==> config.mk <==
export PLATFORM = ihp-sg13g2
export DESIGN_NAME = uart_boot_loader
export DESIGN_NICKNAME = d
export VERILOG_FILES = /design/src/rtl/uart_boot_loader.sv
export SDC_FILE = /design/constraint.sdc
export NUM_CORES = 1
export LEC_CHECK = 0
export BUFFER_PORTS_ARGS = -buffer_cell sg13g2_buf_4
export CORE_ASPECT_RATIO = 1.1
export CORE_MARGIN = 24
export CORE_UTILIZATION = 35
export DETAILED_ROUTE_END_ITERATION = 8
export GPL_TIMING_DRIVEN = 1
export PLACE_DENSITY = 0.64
export SETUP_SLACK_MARGIN = 0.3
export SYNTH_ARGS = -nofsm -noshare
export SYNTH_HDL_FRONTEND = slang
export SYNTH_SLANG_ARGS = --single-unit
==> constraint.sdc <==
create_clock -name clk -period 1.9 [get_ports clk]
set_input_delay 0.38 -clock clk [delete_from_list [all_inputs] [get_ports clk]]
set_output_delay 0.38 -clock clk [all_outputs]
set_load 0.05 [all_outputs]
==> src/rtl/uart_boot_loader.sv <==
// Boot loader: turns the UART RX byte stream (header N, then N little-endian words)
// into imem writes and releases the core afterwards. Optional macro: BOOT_CHECKSUM_EN.
module uart_boot_loader #(
  parameter int ADDR_W = 10
) (
  input  logic              clk,
  input  logic              rst_n,
  input  logic [7:0]        rx_data,
  input  logic              rx_valid,
  output logic              imem_we,
  output logic [ADDR_W-1:0] imem_addr,
  output logic [31:0]       imem_wdata,
  output logic              core_run,
  output logic [ADDR_W:0]   loaded_words,
  output logic              load_err
);

  typedef enum logic [2:0] {HDR, LOAD, CHK, RUN, ERR} state_t;

  localparam logic [32:0] DEPTH_L = 33'd1 << ADDR_W;

  state_t        state, state_next;
  logic [1:0]    byte_idx;
  logic [31:0]   asm_word;
  logic [31:0]   word_next;
  logic [ADDR_W:0] n_words;
  logic          byte_take;
  logic          word_done;
  logic          last_wr;
`ifdef BOOT_CHECKSUM_EN
  logic [7:0]    csum;
`endif

  // Current byte dropped into its little-endian lane of the word being assembled.
  always_comb begin
    word_next = asm_word;
    case (byte_idx)
      2'd0: word_next[7:0]   = rx_data;
      2'd1: word_next[15:8]  = rx_data;
      2'd2: word_next[23:16] = rx_data;
      default: word_next[31:24] = rx_data;
    endcase
  end

  // During the final write cycle a new byte belongs to the checksum (or is ignored), not a word.
  assign last_wr   = imem_we && (loaded_words == n_words);
  assign byte_take = rx_valid && ((state == HDR) || ((state == LOAD) && !last_wr));
  assign word_done = byte_take && (byte_idx == 2'd3);

  always_ff @(posedge clk or negedge rst_n) begin
    if (!rst_n) state <= HDR;
    else        state <= state_next;
  end

  always_comb begin
    state_next = state;
    case (state)
      HDR: begin
        if (word_done) begin
          if (word_next == 32'd0) begin
`ifdef BOOT_CHECKSUM_EN
            state_next = CHK;
`else
            state_next = RUN;
`endif
          end else if ({1'b0, word_next} > DEPTH_L) begin
            state_next = ERR;
          end else begin
            state_next = LOAD;
          end
        end
      end
      LOAD: begin
        if (last_wr) begin
`ifdef BOOT_CHECKSUM_EN
          if (rx_valid) state_next = (rx_data == csum) ? RUN : ERR;
          else          state_next = CHK;
`else
          state_next = RUN;
`endif
        end
      end
      CHK: begin
`ifdef BOOT_CHECKSUM_EN
        if (rx_valid) state_next = (rx_data == csum) ? RUN : ERR;
`else
        state_next = ERR;
`endif
      end
      RUN:     state_next = RUN;
      ERR:     state_next = ERR;
      default: state_next = HDR;
    endcase
  end

  always_comb begin
    core_run = (state == RUN);
    load_err = (state == ERR);
  end

  // Byte assembly, header capture and the one-cycle-delayed imem write.
  always_ff @(posedge clk or negedge rst_n) begin
    if (!rst_n) begin
      byte_idx     <= 2'd0;
      asm_word     <= 32'd0;
      n_words      <= '0;
      imem_we      <= 1'b0;
      imem_addr    <= '0;
      imem_wdata   <= 32'd0;
      loaded_words <= '0;
    end else begin
      imem_we <= 1'b0;
      if (byte_take) begin
        asm_word <= word_next;
        byte_idx <= byte_idx + 2'd1;
      end
      if ((state == HDR) && word_done) begin
        n_words <= word_next[ADDR_W:0];
      end
      if ((state == LOAD) && word_done) begin
        imem_wdata   <= word_next;
        imem_we      <= 1'b1;
        loaded_words <= loaded_words + (ADDR_W+1)'(1);
      end
      if (imem_we) begin
        imem_addr <= imem_addr + ADDR_W'(1);
      end
    end
  end

`ifdef BOOT_CHECKSUM_EN
  // Running XOR over payload bytes only; the header never reaches LOAD.
  always_ff @(posedge clk or negedge rst_n) begin
    if (!rst_n)                          csum <= 8'd0;
    else if ((state == LOAD) && byte_take) csum <= csum ^ rx_data;
  end
`endif

endmodule

==> flow_summary.ini, run 1 <==
[clocking]
h-tree-depth = 4
clock_tree.buffer_depth = 2
cts-buffers-inserted = 17
worstSkewPairLatency_ns = 0.30
tritoncts_clock_tree = built
clkSlewWorstSetupHoldPaths_ns = 0.03
cts-hold-fix-buffers = 0
clockRootBuffer = sg13g2_buf_8
cts.sinks = 102

[worst_setup_path]
timing.critical_path.fanout_max = 8
worst-setup-path-type = reg -> reg
timing.critical_path.slowest_cell_delay_ns = 0.27
crit_path_start = byte_idx[1]$_DFFE_PN0P_
worst-endpoint-required_ns = 2.08
crit_path_end_kind = register
worstPathArrival_ns = 1.65
r2r_start = byte_idx[1]$_DFFE_PN0P_
critical-path-slowest-cell = sg13g2_dfrbpq_1
timing.critical_path.from_type = register
timing.critical_path.cells = nand2_1, nor4_2, buf_2, buf_1, and4_1, xor2_1

[global_route]
antenna_violations_before_repair = 0
grt_first_pass_wirelength_um = 24900
globalRoute.totalOverflow = 0
gr-usage-all-layers_pct = 5.28
largest_net_degree_at_the_start_of_global_routing = 17
first_global_vias = 3459

[finish]
flow.area_growth_from_synthesis_pct = 20.5
post_route_cells_drive_above_1_share_pct = 20.0
finalNetCount = 509
fin_util_pct = 43.3
final_common_cell = sg13g2_dfrbpq_1
most-common-layout-cells = 102 x sg13g2_dfrbpq_1, 95 x sg13g2_mux2_1, 67 x sg13g2_buf_4, 40 x sg13g2_buf_1, 24 x sg13g2_xnor2_1
antenna_cells = 0

[synth]
synth.yosys.warnings = 1
syn-cell-area_sq_um = 8820
yosysUniqueCellTypes = 32
synth-compound-area-share_pct = 3.06
synthCells = 394
synth_comb_area_leader = multiplexers
postSynthRegisterBits = 102
simple_gate_fraction_of_synth_area_pct = 11.4
ys_seq_area_share_pct = 56.6
postSynthAreaPerCell_sq_um = 22.4
synthesis.nets = 405
yosys.area_share.xor_xnor_pct = 5.59
post_synth_mux_area_share_pct = 19.5

[sta]
post-route-min-period_ns = 1.47
max_clock_skew_ns = 0.00698
drv_fanout = 1
finalSetupViolations = 0
setup_tns_ns = 0
report.final.hold_viol_count = 0
highest_clock_rate_mhz = 680
slew_headroom_pct = 83.5
timing_max_transition_violations_final = 0
max_slew.worst_pin.slew_ns = 0.415
rsz0062_at_grt = no
period_share_pct = 77.5

[status]
violations = max-fanout violations
status = finished, violations left

[place]
buffer_ports.inserted = 66
gp_congestion = 0.539
hpwl_um = 12600

[power]
sw_frac_of_total_pct = 14.0
power.static_leakage_nw = 944
p_seq_share_pct = 59.4
power_mw = 4.88
peakVddDrop_uv = 20100
pwr_density_cell_nw_per_um2 = 459
total_switching_power_mw = 0.682
pwr-share-clk_pct = 38.9
intPower_mw = 4.20
combinationalPowerShare_pct = 1.7

[floorplanning]
die-area_sq_um = 42800
area_of_the_placeable_core_sq_um = 24600
die_width_um = 199
die_y_um = 215
num_io_pins = 67
rows = 43
initial_utilization_pct = 35.9
well_tap_count = 0

[hold_path]
launch_instance_of_the_worst_min_delay_path = imem_addr[4]$_DFFE_PN0P_
min_path_type = reg -> reg

[routing]
drt_first_pass_iters = 4
wire_per_inst_um = 31.9
first_iter_violations = 130
metal4WireLength_um = 124
antenna_violating_nets_post_route = 0
total_metal3_wirelength_after_detailed_routing_um = 7550
dr_total_vias = 3117
metal2_wire_length_um = 8450
post-route-drc-count = 0
routed_wirelength_um = 16100
avgViaCountPerCell = 6.16

[job]
max_cap_violations = 0
==> cell families after synthesis <==
family	after synthesis
AND/OR/NAND/NOR	103
flip-flops	102
AO/OA/AOI/OAI	29
XOR/XNOR	34
buffers and inverters	31
multiplexers	95
==> critical path, delay by kind of cell (launching register included) <==
kind	cells	cell delay [ns]
xor gates and xnor gates	1	0.10
buffers and inverters	2	0.32
and+or+nand+nor	3	0.66
DFF	1	0.27
==> power by group through the flow <==
| stage | Clock [mW] | Combinational [mW] | Sequential (mW) |
|---|---|---|---|
| 2_1_floorplan | 0 | 0.0213 | 2.93 |
| 6_report | 1.90 | 0.0839 | 2.90 |
| 3_3_place_gp | 0 | 0.0839 | 2.92 |
| 5_1_grt | 2.02 | 0.0940 | 2.90 |
| 4_1_cts | 1.95 | 0.0856 | 2.90 |
| 3_5_place_dp | 0 | 0.0852 | 2.92 |
==> worst paths after layout <==
path,to,slack [ns],depth (start not counted)
max,loaded_words[3]$_DFFE_PN0P_,0.43,6
min,imem_addr[4]$_DFFE_PN0P_,0.30,1
max reg2reg,loaded_words[3]$_DFFE_PN0P_,0.43,6
min reg2reg,imem_addr[4]$_DFFE_PN0P_,0.30,1
max in group asynchronous,imem_wdata[22]$_DFFE_PN0P_,1.09,4
min in group asynchronous,state[0]$_DFFE_PN0P_,0.44,2
==> cells in the mapped netlist <==
master,number,area [sq um]
sg13g2_or2_2,1,10.9
sg13g2_nand4_1,5,54.4
sg13g2_and4_1,4,58.1
sg13g2_nor2b_1,2,18.1
sg13g2_nor4_2,2,43.5
sg13g2_nand2b_1,5,45.4
sg13g2_and2_1,12,109
sg13g2_a22oi_1,2,21.7
sg13g2_nand2_1,13,94.3
sg13g2_nor2_2,4,43.5
sg13g2_nand3_1,4,36.3
sg13g2_a21oi_1,19,172
sg13g2_and3_1,7,88.9
sg13g2_xnor2_1,24,348
sg13g2_inv_1,3,16.3
sg13g2_buf_2,10,90.7
sg13g2_or4_1,1,14.5
sg13g2_o21ai_1,7,63.5
sg13g2_buf_4,4,58.1
sg13g2_nor2_1,19,138
sg13g2_mux2_1,95,1720
sg13g2_nor3_1,6,54.4
sg13g2_nor4_1,10,109
sg13g2_a21o_1,1,12.7
sg13g2_buf_1,10,72.6
sg13g2_or2_1,5,45.4
sg13g2_or3_2,1,14.5
sg13g2_xor2_1,10,145
sg13g2_nor3_2,1,16.3
sg13g2_buf_8,4,94.3
sg13g2_dfrbpq_1,102,5000
sg13g2_nand2_2,1,10.9
==> metal layers <==
metal / track usage, % / vias up / share of wire, %
Metal1: - / 1682 / -
Metal2: 12.4 / 1406 / 52
Metal3: 9.00 / 29 / 47
Metal4: 0.0209 / 0 / 0.77
Metal5: 0 / - / 0
==> metrics by stage <==
stage          worst slack (ns)  std cells  area (sq um)  hold slack, ns
6_report                  0.428        506         10600           0.299
5_1_grt                   0.307        506         10600           0.278
4_1_cts                   0.332        503         10600           0.280
3_5_place_dp              0.303        476          9800           0.293
3_3_place_gp              0.359        476          9800           0.277
2_1_floorplan             0.477        394          8820           0.282
==> flip-flops by register name (all words and copies together) (netlist names) <==
name          flops
asm_word         32
byte_idx          2
imem_addr        10
imem_wdata       32
imem_we           1
loaded_words     11
n_words          11
state             3
==> cell type report <==
type,count,area (sq um)
clock inverter,10,54.4
multi-input combinational,261,3500
fill,1436,13900
clock buffer,17,749
timing repair buffer,113,1320
sequential,102,5000
inverter,3,16.3
==> what timing repair did <==
item / in CTS / in global routing
setup buffers: 0 / 3
gates resized for setup: 0 / 1
endpoints found under the setup margin: 0 / 25
Power figures use the tool's default switching activity.
==> inputs of run 2 (changes only) <==
clock period = 1.5 ns   (was 1.9 ns; I/O delays follow)
==> run 2 against run 1 <==
The run still ends with max-fanout violations unresolved. Core utilization rose by 4.2 points. Clock skew fell by 0.0014 ns. First-iteration DRC count down 13%. Clock power increased by 29%. Critical path depth is 4 higher. Via count is 8.1% higher. Final cell count rose by 11%. Combinational power up 36%. Register-to-register slack lost 0.23 ns. Routed wire length increased by 7.1%. Highest routed layer unchanged. Non-clock buffer count up 49. Critical endpoint is now loaded_words[9]$_DFFE_PN0P_.
==> flow_summary.ini, run 2 (same netlist as run 1, synthesis figures left out) <==
[status]
status = finished, violations left
violations = max-fanout violations

[sta]
period_share_pct = 86.7
max_slew.worst_pin.slew_ns = 0.278
report.final.hold_viol_count = 0
setup_tns_ns = 0
rsz0062_at_grt = yes
slew_headroom_pct = 88.9
max_clock_skew_ns = 0.00558
timing_max_transition_violations_final = 0
post-route-min-period_ns = 1.30
highest_clock_rate_mhz = 769
finalSetupViolations = 0
drv_fanout = 1

[finish]
stdcell_area_sq_um = 11700
finalNetCount = 558
biggestRegsByFlops = asm_word x32, imem_wdata x32
post_route_cells_drive_above_1_share_pct = 29.6
antenna_cells = 0
final_common_cell = sg13g2_mux2_1
most-common-layout-cells = 95 x sg13g2_mux2_1, 82 x sg13g2_dfrbpq_1, 70 x sg13g2_buf_1, 65 x sg13g2_buf_4, 25 x sg13g2_buf_16
flow.area_growth_from_synthesis_pct = 32.3

[routing]
post-route-drc-count = 0
antenna_violating_nets_post_route = 0
metal2_wire_length_um = 9160
avgViaCountPerCell = 6.01
first_iter_violations = 113
routed_wirelength_um = 17300
drt_first_pass_iters = 4
total_metal3_wirelength_after_detailed_routing_um = 7830
dr_total_vias = 3368
metal4WireLength_um = 280
wire_per_inst_um = 30.8

[global_route]
grt_first_pass_wirelength_um = 26500
first_global_vias = 3621
largest_net_degree_at_the_start_of_global_routing = 17
gr-usage-all-layers_pct = 5.58
globalRoute.totalOverflow = 0
antenna_violations_before_repair = 0

[worst_setup_path]
worst-endpoint-required_ns = 1.68
timing.critical_path.fanout_max = 5
timing.critical_path.from_type = register
worst-setup-path-type = reg -> reg
worstPathArrival_ns = 1.48
critical-path-slowest-cell = sg13g2_dfrbpq_2
timing.critical_path.slowest_cell_delay_ns = 0.19
crit_path_end_kind = register
timing.critical_path.cells = xnor2_1, nand4_1, buf_1, nor3_2, nor4_2, buf_2, buf_8, buf_16, and3_1, xor2_1

[place]
placed_area_sq_um = 9970
hpwl_um = 12800
gp_congestion = 0.533
buffer_ports.inserted = 66

[clocking]
cts-buffers-inserted = 17
worstSkewPairLatency_ns = 0.30
cts-hold-fix-buffers = 0
h-tree-depth = 4
cts.sinks = 102
clockRootBuffer = sg13g2_buf_8
tritoncts_clock_tree = built
clock_tree.buffer_depth = 2
clkSlewWorstSetupHoldPaths_ns = 0.03

[job]
max_cap_violations = 0

[floorplanning]
well_tap_count = 0
num_io_pins = 67
die_width_um = 199
area_of_the_placeable_core_sq_um = 24600
rows = 43
initial_utilization_pct = 35.9
die_y_um = 215
die-area_sq_um = 42800

[power]
power.static_leakage_nw = 909
peakVddDrop_uv = 17300
pwr_density_cell_nw_per_um2 = 536

[hold_path]
min_path_type = in -> reg
[run 2: worst max-delay path, delay by kind of cell, from the launching register on]
| family | cells | cell delay [ns] |
|---|---|---|
| xor gates and xnor gates | 2 | 0.19 |
| buffers and inverters | 4 | 0.38 |
| DFF | 1 | 0.19 |
| and+or+nand+nor | 4 | 0.42 |
[run 2: area by class of cell]
cell class | instances | area (sq um)
Clock buffer | 22 | 786
Clock inverter | 10 | 54.4
Fill cell | 1371 | 12900
Inverter | 3 | 16.3
Multi-Input combinational cell | 261 | 3600
Sequential cell | 102 | 5030
Timing Repair Buffer | 162 | 2180
[run 2: repair_timing]
action	4_1_cts	5_1_grt
pin swaps	16	13
setup buffers	29	9
resized for setup	44	23
setup endpoints to repair	90	93
gates cloned	0	0
[run 2: metrics by stage]
stage	instances	worst slack, ns	util (%)	hold WS [ns]	power, mW
floorplan	394	0.203	-	0.282	3.74
global placement	490	0.0744	40.6	0.278	3.82
global route	560	0.0775	47.5	0.200	6.41
CTS	551	0.200	46.3	0.206	6.30
finish	560	0.200	47.5	0.224	6.25
detailed placement	490	0.0586	40.6	0.285	3.82
[run 2: routing by layer]
layer / global-route usage [%] / share of wire, %
Metal5: 0 / 0
Metal4: 0.0314 / 1.6
Metal3: 9.23 / 45
Metal2: 13.5 / 53
[run 2: power by group]
group | total [mW] | switching (mW) | internal (mW)
clock network | 2.46 | 0.808 | 1.65
registers | 3.67 | 0 | 3.67
logic | 0.114 | 0.0783 | 0.0355
total | 6.25 | 0.886 | 5.36
[run 2: worst paths after layout]
check                                         endpoint  slack, ns  cells after the start                startpoint
min                           asm_word[31]$_DFFE_PN0P_       0.22                      2                rx_data[7]
max reg2reg                loaded_words[9]$_DFFE_PN0P_       0.20                     10    n_words[6]$_DFFE_PN0P_
max in group asynchronous  loaded_words[0]$_DFFE_PN0P_       0.79                      3                     rst_n
max                        loaded_words[9]$_DFFE_PN0P_       0.20                     10    n_words[6]$_DFFE_PN0P_
min reg2reg                   imem_addr[9]$_DFFE_PN0P_       0.29                      1  imem_addr[9]$_DFFE_PN0P_
min in group asynchronous      byte_idx[1]$_DFFE_PN0P_       0.37                      2                     rst_n
==> inputs of run 3 (changes only) <==
clock period = 1.6 ns   (was 1.5 ns; I/O delays follow)
==> run 3 against run 2 <==
The flow still finishes with violations (max-fanout violations). Clock power is 6% lower. Routed wire length is 1.9% lower. Global-route usage is 0.097 points lower. Core utilization is 2.3 points lower. Maximum frequency is 0.46% higher. Largest power group unchanged.
==> flow_summary.ini, run 3 (same netlist as run 1, synthesis figures left out) <==
[status]
status = finished, violations left
violations = max-fanout violations

[sta]
timing_max_transition_violations_final = 0
slew_headroom_pct = 90.0
max_clock_skew_ns = 0.00645
worst_hold_slack_ns = 0.236
finalSetupViolations = 0
report.final.hold_viol_count = 0
rsz0062_at_grt = yes
period_share_pct = 80.9
max_slew.worst_pin.slew_ns = 0.250
drv_fanout = 1
highest_clock_rate_mhz = 773
layout_setup_ws_ns = 0.306
setup_tns_ns = 0
post-route-min-period_ns = 1.29

[worst_setup_path]
worst-setup-path-type = reg -> reg
timing.critical_path.slowest_cell_delay_ns = 0.19
regToRegEndpoint = loaded_words[3]$_DFFE_PN0P_
setup.reg_to_reg.worst_slack_ns = 0.31
timing.critical_path.cells = xnor2_1, nand4_1, buf_1, nor3_2, nor4_2, buf_2, buf_8, and4_1, xor2_1
worstPathArrival_ns = 1.47
worst_path_dominant_cell_family = simple AND/OR/NAND/NOR gates
critical-path-slowest-cell = sg13g2_dfrbpq_1
worst_r2r_path_depth = 9
timing.critical_path.fanout_max = 6
timing.critical_path.from_type = register
worst-endpoint-required_ns = 1.78
critical_path.n_buffers_inverters = 3
crit_path_end_kind = register
r2r_start = n_words[9]$_DFFE_PN0P_

[power]
peakVddDrop_uv = 8480
p_seq_share_pct = 58.7
combinationalPowerShare_pct = 1.8
sw_frac_of_total_pct = 14.3
pwr_density_cell_nw_per_um2 = 529
power_mw = 5.86
total_switching_power_mw = 0.836
intPower_mw = 5.03
pwr-share-clk_pct = 39.5
power.static_leakage_nw = 931

[clocking]
clkSlewWorstSetupHoldPaths_ns = 0.03
tritoncts_clock_tree = built
cts-hold-fix-buffers = 0
h-tree-depth = 4
cts-buffers-inserted = 17
cts.sinks = 102
worstSkewPairLatency_ns = 0.30
clock_tree.buffer_depth = 2
clockRootBuffer = sg13g2_buf_8

[finish]
fin_util_pct = 45.1
final_common_cell = sg13g2_mux2_1
seqCellArea_sq_um = 5030
final_cells = 541
antenna_cells = 0
flow.area_growth_from_synthesis_pct = 25.7
fillers = 1398
finalNetCount = 539
biggestRegsByFlops = asm_word x32, imem_wdata x32
most-common-layout-cells = 95 x sg13g2_mux2_1, 82 x sg13g2_dfrbpq_1, 67 x sg13g2_buf_4, 61 x sg13g2_buf_1, 24 x sg13g2_xnor2_1
stdcell_area_sq_um = 11100
post_route_cells_drive_above_1_share_pct = 27.4
multi_input_area_sq_um = 3570

[global_route]
globalRoute.totalOverflow = 0
first_global_vias = 3541
antenna_violations_before_repair = 0
gr-usage-all-layers_pct = 5.49
grt_first_pass_wirelength_um = 25800
largest_net_degree_at_the_start_of_global_routing = 17

[hold_path]
worst_hold_path.endpoint = asm_word[18]$_DFFE_PN0P_
min_path_type = in -> reg
launch_instance_of_the_worst_min_delay_path = rx_data[2]
min_delay_path_depth = 2

[routing]
avgViaCountPerCell = 6.09
dr_total_vias = 3296
drt_first_pass_iters = 5
first_iter_violations = 168
post-route-drc-count = 0
routed_wirelength_um = 16900
antenna_violating_nets_post_route = 0
wire_per_inst_um = 31.3

[place]
placement.setup.worst_slack_ns = 0.185
placed_area_sq_um = 9840
gp_congestion = 0.527
buffer_ports.inserted = 66
placed_cells_incl_taps = 478
hpwl_um = 12600

[floorplanning]
die_y_um = 215
rows = 43
num_io_pins = 67
well_tap_count = 0
die_width_um = 199
initial_utilization_pct = 35.9
area_of_the_placeable_core_sq_um = 24600
die-area_sq_um = 42800

[job]
max_cap_violations = 0
[run 3: changes by cell type in the layout (fill, tap and decap cells not counted), moves of 2 or more]
cell            previous run  this run
sg13g2_nand2_2             7         2
sg13g2_buf_16             25        16
sg13g2_buf_2              13        15
sg13g2_buf_8              11         6
sg13g2_nor2_1             11        15
sg13g2_nand2_1             7        12
sg13g2_buf_1              70        61
sg13g2_nor2_2             12         8
sg13g2_buf_4              65        67
[run 3: metal layers]
| metal | vias to the layer above | part of all wire, % | global-route usage, % | wire length, um |
|---|---|---|---|---|
| Metal1 | 1738 | - | - | - |
| Metal2 | 1508 | 54 | 13.4 | 9130 |
| Metal3 | 48 | 45 | 9.01 | 7590 |
| Metal4 | 2 | 1.1 | 0 | 191 |
| Metal5 | - | 0.13 | 0 | 22 |
[run 3: power by group through the flow]
stage / registers [mW] / clock network, mW / logic, mW
detailed placement: 3.47 / 0 / 0.104
floorplan: 3.48 / 0 / 0.0253
global route: 3.44 / 2.45 / 0.115
finish: 3.44 / 2.32 / 0.103
CTS: 3.44 / 2.36 / 0.104
global placement: 3.47 / 0 / 0.102
[run 3: worst max path at each step]
stage / start / endpoint / cells after the start
after floorplan: loaded_words[9]$_DFFE_PN0P_ / asm_word[16]$_DFFE_PN0P_ / 7
after global placement: loaded_words[3]$_DFFE_PN0P_ / asm_word[7]$_DFFE_PN0P_ / 6
after detailed placement: loaded_words[6]$_DFFE_PN0P_ / asm_word[1]$_DFFE_PN0P_ / 6
after CTS: byte_idx[1]$_DFFE_PN0P_ / state[0]$_DFFE_PN0P_ / 7
after global routing: n_words[9]$_DFFE_PN0P_ / imem_wdata[16]$_DFFE_PN0P_ / 8
final: n_words[9]$_DFFE_PN0P_ / loaded_words[3]$_DFFE_PN0P_ / 9
[run 3: layout make-up]
class | count | area share (%)
Timing Repair Buffer | 143 | 14.7
Sequential cell | 102 | 45.4
Multi-Input combinational cell | 261 | 32.2
Clock buffer | 22 | 7.08
Clock inverter | 10 | 0.491
Inverter | 3 | 0.147
[run 3: repair_timing]
action	in CTS	in global routing
setup buffers	16	15
setup endpoints to repair	61	73
gates resized for setup	10	24
pin swaps	6	16
